$ cat config.mk
export PLATFORM = ihp-sg13g2
export DESIGN_NAME = stream_xbar
export DESIGN_NICKNAME = d
export VERILOG_FILES = /design/src/rtl/stream_xbar_pkg.sv /design/src/rtl/stream_xbar_arb.sv /design/src/rtl/stream_xbar.sv
export SDC_FILE = /design/constraint.sdc
export NUM_CORES = 1
export LEC_CHECK = 0
export ABC_CLOCK_PERIOD_IN_PS = 2800
export BUFFER_PORTS_ARGS = -buffer_cell sg13g2_buf_2
export CORE_MARGIN = 20
export CORE_UTILIZATION = 45
export DETAILED_ROUTE_END_ITERATION = 7
export GPL_TIMING_DRIVEN = 0
export PLACE_DENSITY_LB_ADDON = 0.1
export SLEW_MARGIN = 30
export SYNTH_ARGS = -nofsm -noshare
export SYNTH_HDL_FRONTEND = slang
export SYNTH_SLANG_ARGS = --single-unit
$ cat constraint.sdc
create_clock -name clk -period 2.8 [get_ports clk]
set_input_delay 0.14 -clock clk [delete_from_list [all_inputs] [get_ports clk]]
set_output_delay 0.14 -clock clk [all_outputs]
set_load 0.01 [all_outputs]
$ cat src/rtl/stream_xbar_pkg.sv
// Shared helpers for the stream_xbar crossbar: index wrap-around and arbiter pick.
// Optional build macro: STREAM_XBAR_RR_EN selects round-robin instead of fixed priority.
package stream_xbar_pkg;

    // Upper bound on source count handled by the pick function.
    localparam int MAX_SOURCES = 32;

    // Increment an index, wrapping to 0 after count-1.
    function automatic int wrap_inc(input int idx, input int count);
        int result;
        if (idx >= count - 1) begin
            result = 0;
        end else begin
            result = idx + 1;
        end
        return result;
    endfunction

    // Lowest requester at or above ptr; otherwise lowest requester overall.
    // Returns -1 when nothing requests. ptr = 0 degenerates to fixed priority.
    function automatic int arb_pick(input logic [MAX_SOURCES-1:0] req,
                                    input int count, input int ptr);
        int first_any;
        int first_ptr;
        first_any = -1;
        first_ptr = -1;
        for (int i = 0; i < MAX_SOURCES; i++) begin
            if (i < count && req[i]) begin
                if (first_any < 0) begin
                    first_any = i;
                end
                if (i >= ptr && first_ptr < 0) begin
                    first_ptr = i;
                end
            end
        end
        return (first_ptr >= 0) ? first_ptr : first_any;
    endfunction

endpackage

$ cat src/rtl/stream_xbar_arb.sv
// Per-master packet arbiter: picks a source when idle and holds it until the
// last beat of its packet is accepted. STREAM_XBAR_RR_EN adds a round-robin pointer.
module stream_xbar_arb
    import stream_xbar_pkg::*;
#(
    parameter  int S_DATA_COUNT = 2,
    localparam int T_ID_WIDTH   = $clog2(S_DATA_COUNT)
) (
    input  logic                    clk,
    input  logic                    rst,
    input  logic [S_DATA_COUNT-1:0] req,
    input  logic                    sink_ready,
    input  logic                    beat_last,
    output logic [T_ID_WIDTH-1:0]   grant,
    output logic                    valid
);

    logic                  locked_reg;
    logic                  locked_next;
    logic [T_ID_WIDTH-1:0] owner_reg;
    logic [T_ID_WIDTH-1:0] owner_next;
`ifdef STREAM_XBAR_RR_EN
    logic [T_ID_WIDTH-1:0] rr_ptr_reg;
    logic [T_ID_WIDTH-1:0] rr_ptr_next;
`endif
    int pick_idx;
    int ptr_val;

    // Grant selection: owner while locked, arbiter pick while idle; silent in reset.
    always_comb begin
        grant = '0;
        valid = 1'b0;
`ifdef STREAM_XBAR_RR_EN
        ptr_val = int'(rr_ptr_reg);
`else
        ptr_val = 0;
`endif
        pick_idx = arb_pick(MAX_SOURCES'(req), S_DATA_COUNT, ptr_val);
        if (locked_reg) begin
            grant = owner_reg;
            valid = req[owner_reg];
        end else begin
            if (pick_idx >= 0) begin
                grant = T_ID_WIDTH'(pick_idx);
            end
            valid = |req;
        end
        if (rst) begin
            valid = 1'b0;
        end
    end

    // Next-state: lock on a non-last accepted beat, release on the last one.
    always_comb begin
        locked_next = locked_reg;
        owner_next  = owner_reg;
`ifdef STREAM_XBAR_RR_EN
        rr_ptr_next = rr_ptr_reg;
`endif
        if (valid && sink_ready) begin
            if (beat_last) begin
                locked_next = 1'b0;
`ifdef STREAM_XBAR_RR_EN
                rr_ptr_next = T_ID_WIDTH'(wrap_inc(int'(grant), S_DATA_COUNT));
`endif
            end else begin
                locked_next = 1'b1;
                owner_next  = grant;
            end
        end
    end

    // Arbitration state registers.
    always_ff @(posedge clk) begin
        if (rst) begin
            locked_reg <= 1'b0;
            owner_reg  <= '0;
`ifdef STREAM_XBAR_RR_EN
            rr_ptr_reg <= '0;
`endif
        end else begin
            locked_reg <= locked_next;
            owner_reg  <= owner_next;
`ifdef STREAM_XBAR_RR_EN
            rr_ptr_reg <= rr_ptr_next;
`endif
        end
    end

endmodule

$ cat src/rtl/stream_xbar.sv
// S-source by M-sink streaming crossbar with packet-granular arbitration.
// Combinational datapath; only arbitration state is registered.
// Optional build macro: STREAM_XBAR_RR_EN (round-robin; otherwise fixed priority).
module stream_xbar
    import stream_xbar_pkg::*;
#(
    parameter  int T_DATA_WIDTH = 8,
    parameter  int S_DATA_COUNT = 2,
    parameter  int M_DATA_COUNT = 3,
    localparam int T_DEST_WIDTH = $clog2(M_DATA_COUNT),
    localparam int T_ID_WIDTH   = $clog2(S_DATA_COUNT)
) (
    input  logic                    clk,
    input  logic                    rst,
    input  logic [T_DATA_WIDTH-1:0] s_data_i  [S_DATA_COUNT],
    input  logic [T_DEST_WIDTH-1:0] s_dest_i  [S_DATA_COUNT],
    input  logic [S_DATA_COUNT-1:0] s_last_i,
    input  logic [S_DATA_COUNT-1:0] s_valid_i,
    output logic [S_DATA_COUNT-1:0] s_ready_o,
    output logic [T_DATA_WIDTH-1:0] m_data_o  [M_DATA_COUNT],
    output logic [T_ID_WIDTH-1:0]   m_id_o    [M_DATA_COUNT],
    output logic [M_DATA_COUNT-1:0] m_last_o,
    output logic [M_DATA_COUNT-1:0] m_valid_o,
    input  logic [M_DATA_COUNT-1:0] m_ready_i
);

    logic [S_DATA_COUNT-1:0] req_by_m  [M_DATA_COUNT];
    logic [T_ID_WIDTH-1:0]   grant_arr [M_DATA_COUNT];
    logic [M_DATA_COUNT-1:0] valid_vec;

    // Request decode: a source requests only the master its dest names.
    always_comb begin
        for (int m = 0; m < M_DATA_COUNT; m++) begin
            req_by_m[m] = '0;
            for (int s = 0; s < S_DATA_COUNT; s++) begin
                req_by_m[m][s] = s_valid_i[s] && (s_dest_i[s] == T_DEST_WIDTH'(m));
            end
        end
    end

    generate
        for (genvar gi = 0; gi < M_DATA_COUNT; gi++) begin : g_arb
            stream_xbar_arb #(
                .S_DATA_COUNT(S_DATA_COUNT)
            ) u_arb (
                .clk        (clk),
                .rst        (rst),
                .req        (req_by_m[gi]),
                .sink_ready (m_ready_i[gi]),
                .beat_last  (m_last_o[gi]),
                .grant      (grant_arr[gi]),
                .valid      (valid_vec[gi])
            );
        end
    endgenerate

    assign m_valid_o = valid_vec;

    // Output mux: forward the granted source, zeros when not valid.
    always_comb begin
        m_last_o = '0;
        for (int m = 0; m < M_DATA_COUNT; m++) begin
            m_data_o[m] = '0;
            m_id_o[m]   = '0;
            if (valid_vec[m]) begin
                m_data_o[m] = s_data_i[grant_arr[m]];
                m_id_o[m]   = grant_arr[m];
                m_last_o[m] = s_last_i[grant_arr[m]];
            end
        end
    end

    // Source ready: OR over masters of (granted to this source and sink ready).
    always_comb begin
        s_ready_o = '0;
        for (int s = 0; s < S_DATA_COUNT; s++) begin
            for (int m = 0; m < M_DATA_COUNT; m++) begin
                if (valid_vec[m] && m_ready_i[m] && req_by_m[m][s] &&
                    grant_arr[m] == T_ID_WIDTH'(s)) begin
                    s_ready_o[s] = 1'b1;
                end
            end
        end
    end

endmodule

==> results.json, run 1 <==
{
  "status": "complete, no violations",
  "critPathMostFrequentCell": "buf_2",
  "clock.fmax_mhz": 642.5,
  "final_common_cell": "buf_2",
  "powerDensity_nw_per_um2": 97.99,
  "dieArea_um2": 11370,
  "grt_max_degree": 9,
  "std_cell_rows": 16,
  "die-height_um": 106.6,
  "cts_hold_buf": 0,
  "fin_skew_ns": 0.001260,
  "required_ns": 2.66,
  "place.gp.congestion": 0.4931,
  "cp_slowest_stage_delay_ns": 0.24,
  "cts_made_buffers": 3,
  "routed_via_density": 5.449,
  "seq_area_frac_synth_pct": 14.72,
  "yosysUniqueCellTypes": 30,
  "drtPass1Iterations": 4,
  "synth_area_per_cell_um2": 11.35,
  "report.final.hold_viol_count": 0,
  "synthToLayoutAreaGrowth_pct": 34.24,
  "synth_xor_area_share_pct": 0,
  "core_area_um2": 4006,
  "clockBufferDepth": 2,
  "ys_ff_latch": 6,
  "dieWidth_um": 106.6,
  "synthSimpleGateAreaFrac_pct": 44.05,
  "grt-ovfl-total": 0,
  "htreeDepth": 1,
  "grt_usage_pct": 6.814,
  "drc": 0,
  "synth_comb_area_leader": "simple AND/OR/NAND/NOR gates",
  "drv_slew": 0,
  "synth-compound-area-share_pct": 17.16,
  "clock_sinks": 6,
  "slowest_stage": "dfrbpq_1",
  "taps": 0,
  "critPathKind": "flop to output port",
  "grt_pass1_vias": 1391,
  "place_ws_ns": 1.296,
  "detailed_place_hpwl_um": 4853,
  "totalWireLength_um": 5601,
  "antenna_found_initial": 0,
  "synth.area.top_cells": "dfrbpq_1, mux2_1, and2_1",
  "drive_above_1_share_pct": 29.92,
  "cp-end-kind": "output port",
  "ant_nets": 0,
  "synth_top_cell_area_share_pct": 14.72,
  "p_leak_uw": 0.09193,
  "finalSetupTns_ns": 0,
  "syn_area_um2": 1998,
  "cts_tree": "built",
  "tightestPinTransition_ns": 0.2209,
  "setup_ws_ns": 1.244,
  "ios": 64,
  "drt_iter0_markers": 37,
  "critPathMaxFanout": 8,
  "syn-instance-count": 176,
  "rsz0062_at_grt": "false",
  "io_buffer_count": 62,
  "start_util_pct": 49.86,
  "yosys-mux-area-fraction_pct": 14.53,
  "cts.clk_slew.worst_paths_ns": 0.04,
  "clk_latency_ns": 0.15,
  "nets": 285,
  "n_antenna_cell": 0,
  "drv_cap": 0,
  "setup_viol": 0,
  "cp-start-kind": "flop",
  "ir_drop_mv": 1.082,
  "synth_largest_area_cell": "dfrbpq_1",
  "via_count": 1384,
  "finalCritPeriodShare_pct": 55.58,
  "final_cell_mix": "buf_2, and2_1, buf_1, mux2_1",
  "ctsResizeCount": 0,
  "yosysWarningCount": 1,
  "critical_path_arrival_ns": 1.42,
  "max_slew_margin_pct": 91.19,
  "fin_crit_ns": 1.556,
  "postCtsSetupBuffers": 0,
  "cts-root-buf": "buf_2",
  "drv_fanout": 0,
  "crit_chain": "nor2_1 > and2_1 > a22oi_1 > buf_2 > buf_1 > buf_2 > buf_1 > nand2_1 > a21oi_1 > buf_2",
  "wl_per_cell_um": 22.05,
  "grt_pass1_wl_um": 8625,
  "hold_path_class": "primary input to flop"
}
==> logic make-up (layout without fill, tap and decap cells) <==
family / count (synthesis) / count (layout)
buf+inv: 26 / 99
flops: 6 / 6
simple gates: 93 / 93
other cells: 1 / 6
mux: 16 / 16
compound gates: 34 / 34
==> per-stage QoR <==
| stage | hold slack (ns) | util [%] | power (uW) | instances | instance area (um2) |
|---|---|---|---|---|---|
| floorplan | 0.2954 | - | 180.7 | 181 | 2034 |
| global placement | 0.3212 | 64.81 | 218.9 | 243 | 2596 |
| detailed placement | 0.3196 | 66.26 | 222.3 | 251 | 2654 |
| CTS | 0.1663 | 66.94 | 263.2 | 254 | 2682 |
| global route | 0.1772 | 66.94 | 277.3 | 254 | 2682 |
| finish | 0.1714 | 66.94 | 262.8 | 254 | 2682 |
==> cell type report <==
type | instances | area [um2]
multi-input combinational | 143 | 1513
fill | 254 | 1325
timing repair buffer | 70 | 620.5
sequential | 6 | 293.9
buffer | 12 | 105.2
inverter | 14 | 78.02
tie | 6 | 43.55
clock buffer | 3 | 27.22
==> Yosys cell counts <==
master	number
and2_1	20
nor4_2	1
a21oi_1	15
a22oi_1	4
and4_1	1
o21ai_1	10
or2_1	4
and3_1	1
or4_1	2
nand3b_1	6
a221oi_1	4
nor2b_2	2
inv_2	1
nand2b_1	14
or3_1	1
nand3_1	4
inv_1	13
buf_2	2
dfrbpq_1	6
nor2b_1	8
nand4_1	2
nor2_1	7
tiehi	1
mux2_1	16
buf_4	2
and3_2	2
buf_1	8
nand2_1	15
a21oi_2	1
nor3_1	3
==> per-layer routing <==
| layer | GRT usage [%] | wire, um |
|---|---|---|
| Metal5 | 0 | 8 |
| Metal4 | 0 | 79 |
| Metal3 | 11.21 | 2396 |
| Metal2 | 16.73 | 3118 |
==> worst max-delay path: cells and delay by family (launching register included) <==
| family | cells | cell delay, ns |
|---|---|---|
| flip-flops | 1 | 0.24 |
| AND/OR/NAND/NOR | 3 | 0.23 |
| AO/OA/AOI/OAI | 2 | 0.15 |
| buffers and inverters | 5 | 0.66 |
==> report_power, final <==
| part | internal [uW] | switching (uW) |
|---|---|---|
| clock | 21.1 | 20.3 |
| sequential | 120 | 1.85 |
| combinational | 50.7 | 49.2 |
| total | 191 | 71.3 |
==> path summary, 6_finish.rpt <==
path                                                        startpoint                                     end  slack [ns]  cells after the start
worst min register to register   g_arb[1].u_arb.owner_reg$_SDFFE_PP0P_   g_arb[1].u_arb.owner_reg$_SDFFE_PP0P_        0.33                      2
worst max register to register  g_arb[1].u_arb.locked_reg$_SDFFE_PP0P_   g_arb[1].u_arb.owner_reg$_SDFFE_PP0P_        1.69                      6
worst max-delay path            g_arb[0].u_arb.locked_reg$_SDFFE_PP0P_                            m_data_o[20]        1.24                     10
worst min-delay path                                               rst  g_arb[0].u_arb.locked_reg$_SDFFE_PP0P_        0.17                      2
(Power assumes the default switching activity.)
==> run 2: changes to the inputs <==
- ABC_CLOCK_PERIOD_IN_PS: 2800 -> 1600
- clock period: 2.8 -> 1.6 ns (I/O delays scaled with it)
==> run 2 against run 1 <==
Effect of this change: combinational power increased by 75%; first-iteration DRC count increased by 24%; register-to-register slack got worse by 1.2 ns; final cell count unchanged; clock skew about the same; largest power group unchanged.
==> results.json, run 2 (same netlist as run 1, synthesis figures left out) <==
{
  "final_cell_mix": "buf_2, and2_1, mux2_1",
  "io_buffer_count": 62,
  "clock.fmax_mhz": 697.3,
  "timing.reg2reg.worst_path_depth": 6,
  "finalCritPeriodShare_pct": 89.63,
  "ctsResizeCount": 0,
  "drv_fanout": 0,
  "dieArea_um2": 11370,
  "ant_nets": 0,
  "critPathMostFrequentCell": "buf_2",
  "nets": 285,
  "fin_crit_ns": 1.434,
  "grt_max_degree": 9,
  "critPathKind": "flop to output port",
  "grt_pass1_wl_um": 8625,
  "finalSetupTns_ns": 0,
  "clk_latency_ns": 0.14,
  "cp-end-kind": "output port",
  "slowest_stage": "dfrbpq_1",
  "drv_cap": 0,
  "core_area_um2": 4006,
  "drt_iter0_markers": 46,
  "htreeDepth": 1,
  "r2r_slack_ns": 0.49,
  "grt_usage_pct": 6.814,
  "taps": 0,
  "powerDensity_nw_per_um2": 171.4,
  "grt_pass1_vias": 1391,
  "antenna_found_initial": 0,
  "dieWidth_um": 106.6,
  "max_slew_margin_pct": 91.19,
  "crit_end": "m_data_o[20]",
  "cts_tree": "built",
  "wl_per_cell_um": 22.01,
  "std_cell_rows": 16,
  "cts_hold_buf": 0,
  "setup_viol": 0,
  "place.gp.congestion": 0.4931,
  "ios": 64,
  "critical_path.startpoint": "g_arb[0].u_arb.locked_reg$_SDFFE_PP0P_",
  "routed_via_density": 5.429,
  "via_count": 1379,
  "synthToLayoutAreaGrowth_pct": 34.33,
  "cp_slowest_stage_delay_ns": 0.24,
  "status": "complete, no violations",
  "p_leak_uw": 0.09199,
  "start_util_pct": 49.86,
  "cts-root-buf": "buf_2",
  "drive_above_1_share_pct": 30.31,
  "clockBufferDepth": 2,
  "cts.clk_slew.worst_paths_ns": 0.04,
  "report.final.hold_viol_count": 0,
  "drtPass1Iterations": 4,
  "cp-start-kind": "flop",
  "detailed_place_hpwl_um": 4853,
  "final_common_cell": "buf_2",
  "postCtsSetupBuffers": 0,
  "totalWireLength_um": 5591,
  "crit_chain": "nor2_1 > and2_1 > a22oi_1 > buf_2 > buf_2 > buf_2 > buf_1 > nand2_1 > a21oi_1 > buf_2",
  "required_ns": 1.52,
  "place_ws_ns": 0.2164,
  "hold_path_class": "primary input to flop",
  "r2r-end": "g_arb[1].u_arb.owner_reg$_SDFFE_PP0P_",
  "drc": 0,
  "drv_slew": 0,
  "tightestPinTransition_ns": 0.2210,
  "die-height_um": 106.6,
  "fin_skew_ns": 0.001357,
  "setup_ws_ns": 0.1659,
  "fin_util_pct": 66.98,
  "critical_path_arrival_ns": 1.35,
  "cts_made_buffers": 3,
  "ir_drop_mv": 1.893,
  "clock_sinks": 6,
  "n_antenna_cell": 0,
  "critPathMaxFanout": 8,
  "r2r-start": "g_arb[1].u_arb.locked_reg$_SDFFE_PP0P_",
  "rsz0062_at_grt": "false",
  "grt-ovfl-total": 0
}
-- run 2: cell count changes in the layout (fill, tap and decap cells not counted) --
cell / previous run / this run
buf_1: 16 / 15
buf_2: 67 / 68
-- run 2: how the worst min path moves through the flow --
stage,from,to,slack (ns),cells after the start
2_1_floorplan,s_valid_i[0],s_ready_o[0],0.23,1
3_3_place_gp,g_arb[1].u_arb.owner_reg$_SDFFE_PP0P_,g_arb[1].u_arb.owner_reg$_SDFFE_PP0P_,0.32,2
3_5_place_dp,rst,g_arb[0].u_arb.locked_reg$_SDFFE_PP0P_,0.26,2
4_1_cts,rst,g_arb[0].u_arb.locked_reg$_SDFFE_PP0P_,0.11,2
5_1_grt,rst,g_arb[0].u_arb.locked_reg$_SDFFE_PP0P_,0.12,2
6_report,rst,g_arb[0].u_arb.locked_reg$_SDFFE_PP0P_,0.11,2
-- run 2: critical path, delay by kind of cell, from the launching register on --
kind | cells | cell delay, ns
DFF | 1 | 0.24
and+or+nand+nor | 3 | 0.23
buffers and inverters | 5 | 0.59
AOI/OAI and AO/OA | 2 | 0.15
-- run 2: metal layers --
layer	up-vias	routed length (um)	track usage [%]	share of wire, %
Metal5	-	0	0	0
Metal4	0	86	0	1.5
Metal3	10	2397	11.21	43
Metal2	620	3107	16.73	56
Metal1	749	-	-	-
-- run 2: cell type report --
cell class                      instances  area (um2)
Multi-Input combinational cell        143        1513
Fill cell                             254        1323
Timing Repair Buffer                   70       622.3
Sequential cell                         6       293.9
Buffer                                 12       105.2
Inverter                               14       78.02
Tie cell                                6       43.55
Clock buffer                            3       27.22
-- run 2: report_power, final --
part	internal [uW]	switching [uW]
combinational	88.9	86.0
sequential	209	3.28
clock	36.8	35.3
total	335	125
-- run 2: stage by stage --
| stage | power [uW] | cell area [um2] | hold WS [ns] | cells |
|---|---|---|---|---|
| 5_1_grt | 485.4 | 2684 | 0.1172 | 254 |
| 6_report | 459.8 | 2684 | 0.1061 | 254 |
| 3_5_place_dp | 389.0 | 2654 | 0.2607 | 251 |
| 2_1_floorplan | 316.3 | 2034 | 0.2325 | 181 |
| 3_3_place_gp | 383.1 | 2596 | 0.3212 | 243 |
| 4_1_cts | 460.6 | 2682 | 0.1063 | 254 |
==> run 3: changes to the inputs <==
- HOLD_SLACK_MARGIN: default -> 0.12
==> run 3 against run 2 <==
Effect of this change: power increased by 0.46%; clock-buffer cell count stayed put; critical path depth is 2 lower; cell area increased by 0.74%; sequential cell count is the same; combinational power about the same; final cell count rose by 0.39%; non-clock buffer count up 1; maximum frequency down 2.0%; core utilization grew 0.50 points; hold slack better by 0.12 ns; critical endpoint unchanged.
==> results.json, run 3 (same netlist as run 1, synthesis figures left out) <==
{
  "status": "complete, no violations",
  "postCtsSetupBuffers": 0,
  "place.gp.congestion": 0.4931,
  "cts_made_buffers": 3,
  "htreeDepth": 1,
  "power.switching_uw": 124.8,
  "clock_sinks": 6,
  "ir_drop_mv": 1.893,
  "final_common_cell": "buf_2",
  "fin_cells": 255,
  "dieArea_um2": 11370,
  "clk_latency_ns": 0.14,
  "via_count": 1375,
  "critPathMostFrequentCell": "buf_1",
  "drv_fanout": 0,
  "internal-power_uw": 337.0,
  "taps": 0,
  "routed_via_density": 5.392,
  "io_buffer_count": 62,
  "drt_iter0_markers": 26,
  "drive_above_1_share_pct": 30.98,
  "final_cell_mix": "buf_2, and2_1, mux2_1, nand2_1, a21oi_1",
  "crit_cells": 8,
  "totalPowerFinal_uw": 461.9,
  "hp-start": "s_last_i[0]",
  "tightestPinTransition_ns": 0.2210,
  "n_antenna_cell": 0,
  "fillers": 252,
  "grt_max_degree": 9,
  "drv_slew": 0,
  "power_frac_comb_pct": 38.3,
  "drtPass1Iterations": 4,
  "finalCritPeriodShare_pct": 91.49,
  "p_clk_share_pct": 15.6,
  "r2r-start": "g_arb[1].u_arb.locked_reg$_SDFFE_PP0P_",
  "placed_cells": 251,
  "cp_slowest_stage_delay_ns": 0.36,
  "p_seq_share_pct": 46.0,
  "critPathKind": "primary input to output port",
  "clockBufferDepth": 2,
  "grt_pass1_wl_um": 8625,
  "critPathMaxFanout": 8,
  "dieWidth_um": 106.6,
  "grt-ovfl-total": 0,
  "fin_crit_ns": 1.464,
  "ant_nets": 0,
  "cts-root-buf": "buf_2",
  "slowest_stage": "dlygate4sd3_1",
  "critPathTopFamily": "buffers and inverters",
  "grt_pass1_vias": 1395,
  "cts_tree": "built",
  "crit_chain": "dlygate4sd3_1 > buf_1 > buf_2 > or4_1 > buf_1 > buf_1 > a21oi_1 > buf_2",
  "grt_usage_pct": 6.814,
  "nets": 286,
  "antenna_found_initial": 0,
  "swShare_pct": 27.03,
  "rsz0062_at_grt": "false",
  "r2r_slack_ns": 0.49,
  "cts.clk_slew.worst_paths_ns": 0.04,
  "critPathBufInv": 6,
  "core_area_um2": 4006,
  "r2r-end": "g_arb[1].u_arb.owner_reg$_SDFFE_PP0P_",
  "wl_per_cell_um": 21.95,
  "detailed_place_hpwl_um": 4853,
  "finalSetupTns_ns": 0,
  "hold-path-endpoint": "g_arb[1].u_arb.locked_reg$_SDFFE_PP0P_",
  "whs_path_depth": 4,
  "setup_viol": 0,
  "totalWireLength_um": 5597,
  "ios": 64,
  "required_ns": 1.52,
  "timing.reg2reg.worst_path_depth": 6,
  "critical_path_arrival_ns": 1.38,
  "report.final.hold_viol_count": 0,
  "drc": 0,
  "drv_cap": 0,
  "max_slew_margin_pct": 91.19,
  "hold_path_class": "primary input to flop",
  "clock.fmax_mhz": 683.1,
  "cp-end-kind": "output port",
  "p_leak_uw": 0.09136,
  "fin_skew_ns": 0.001357,
  "synthToLayoutAreaGrowth_pct": 35.33,
  "start_util_pct": 49.86,
  "powerDensity_nw_per_um2": 170.9,
  "cp-start-kind": "primary input",
  "std_cell_rows": 16,
  "die-height_um": 106.6
}
run 3: changes by cell type in the layout (fill, tap and decap cells not counted), sizes merged:
cell and change:
dlygate4sd3 +1
run 3: worst max-delay path by stage:
stage | slack (ns) | startpoint | endpoint
after floorplan | 0.68 | g_arb[0].u_arb.owner_reg$_SDFFE_PP0P_ | g_arb[0].u_arb.owner_reg$_SDFFE_PP0P_
after global placement | 0.44 | s_dest_i[0] | m_data_o[4]
after detailed placement | 0.22 | s_dest_i[0] | m_data_o[3]
after CTS | 0.1 | rst | m_data_o[3]
after global routing | 0.02 | g_arb[0].u_arb.locked_reg$_SDFFE_PP0P_ | m_data_o[17]
final | 0.14 | rst | m_data_o[20]
run 3: final cells by class:
type	instances	area (um2)	area share (%)
multi-input cells	143	1513	55.97
inverters	14	78.02	2.886
clock buffers	3	27.22	1.007
repair buffers	71	642.3	23.76
plain buffers	12	105.2	3.893
tie cells	6	43.55	1.611
flip-flops and latches	6	293.9	10.87
run 3: timing repair:
action / CTS / global route
hold endpoints to repair: 2 / 0
hold buffers: 1 / 0
resized for setup: 0 / 3
setup endpoints to repair: 0 / 13
run 3: power by group through the flow:
stage | Clock (uW) | Combinational (uW) | Sequential, uW
finish | 72.2 | 177 | 213
global route | 80.9 | 194 | 213
CTS | 73.4 | 176 | 213
detailed placement | 0 | 174 | 215
global placement | 0 | 168 | 215
floorplan | 0 | 102 | 214
run 3: worst min-delay path: stages:
cell	delay [ns]
buf_2	0.07
nor3_1	0.05
nor2_1	0.08
a21oi_1	0.07
run 3: routing by layer:
metal	vias to the layer above	wire [um]	GRT usage, %
Metal1	751	-	-
Metal2	612	3112	16.77
Metal3	12	2396	11.18
Metal4	0	88	0
Metal5	-	0	0
run 3: per-stage QoR:
step / instance area (um2) / worst slack, ns / utilization [%] / hold WS [ns]
2_1_floorplan: 2034 / 0.6847 / - / 0.2325
3_3_place_gp: 2596 / 0.4436 / 64.81 / 0.3212
3_5_place_dp: 2654 / 0.2164 / 66.26 / 0.2607
4_1_cts: 2698 / 0.09871 / 67.35 / 0.2219
5_1_grt: 2703 / 0.02414 / 67.48 / 0.2563
6_report: 2703 / 0.1362 / 67.48 / 0.2297
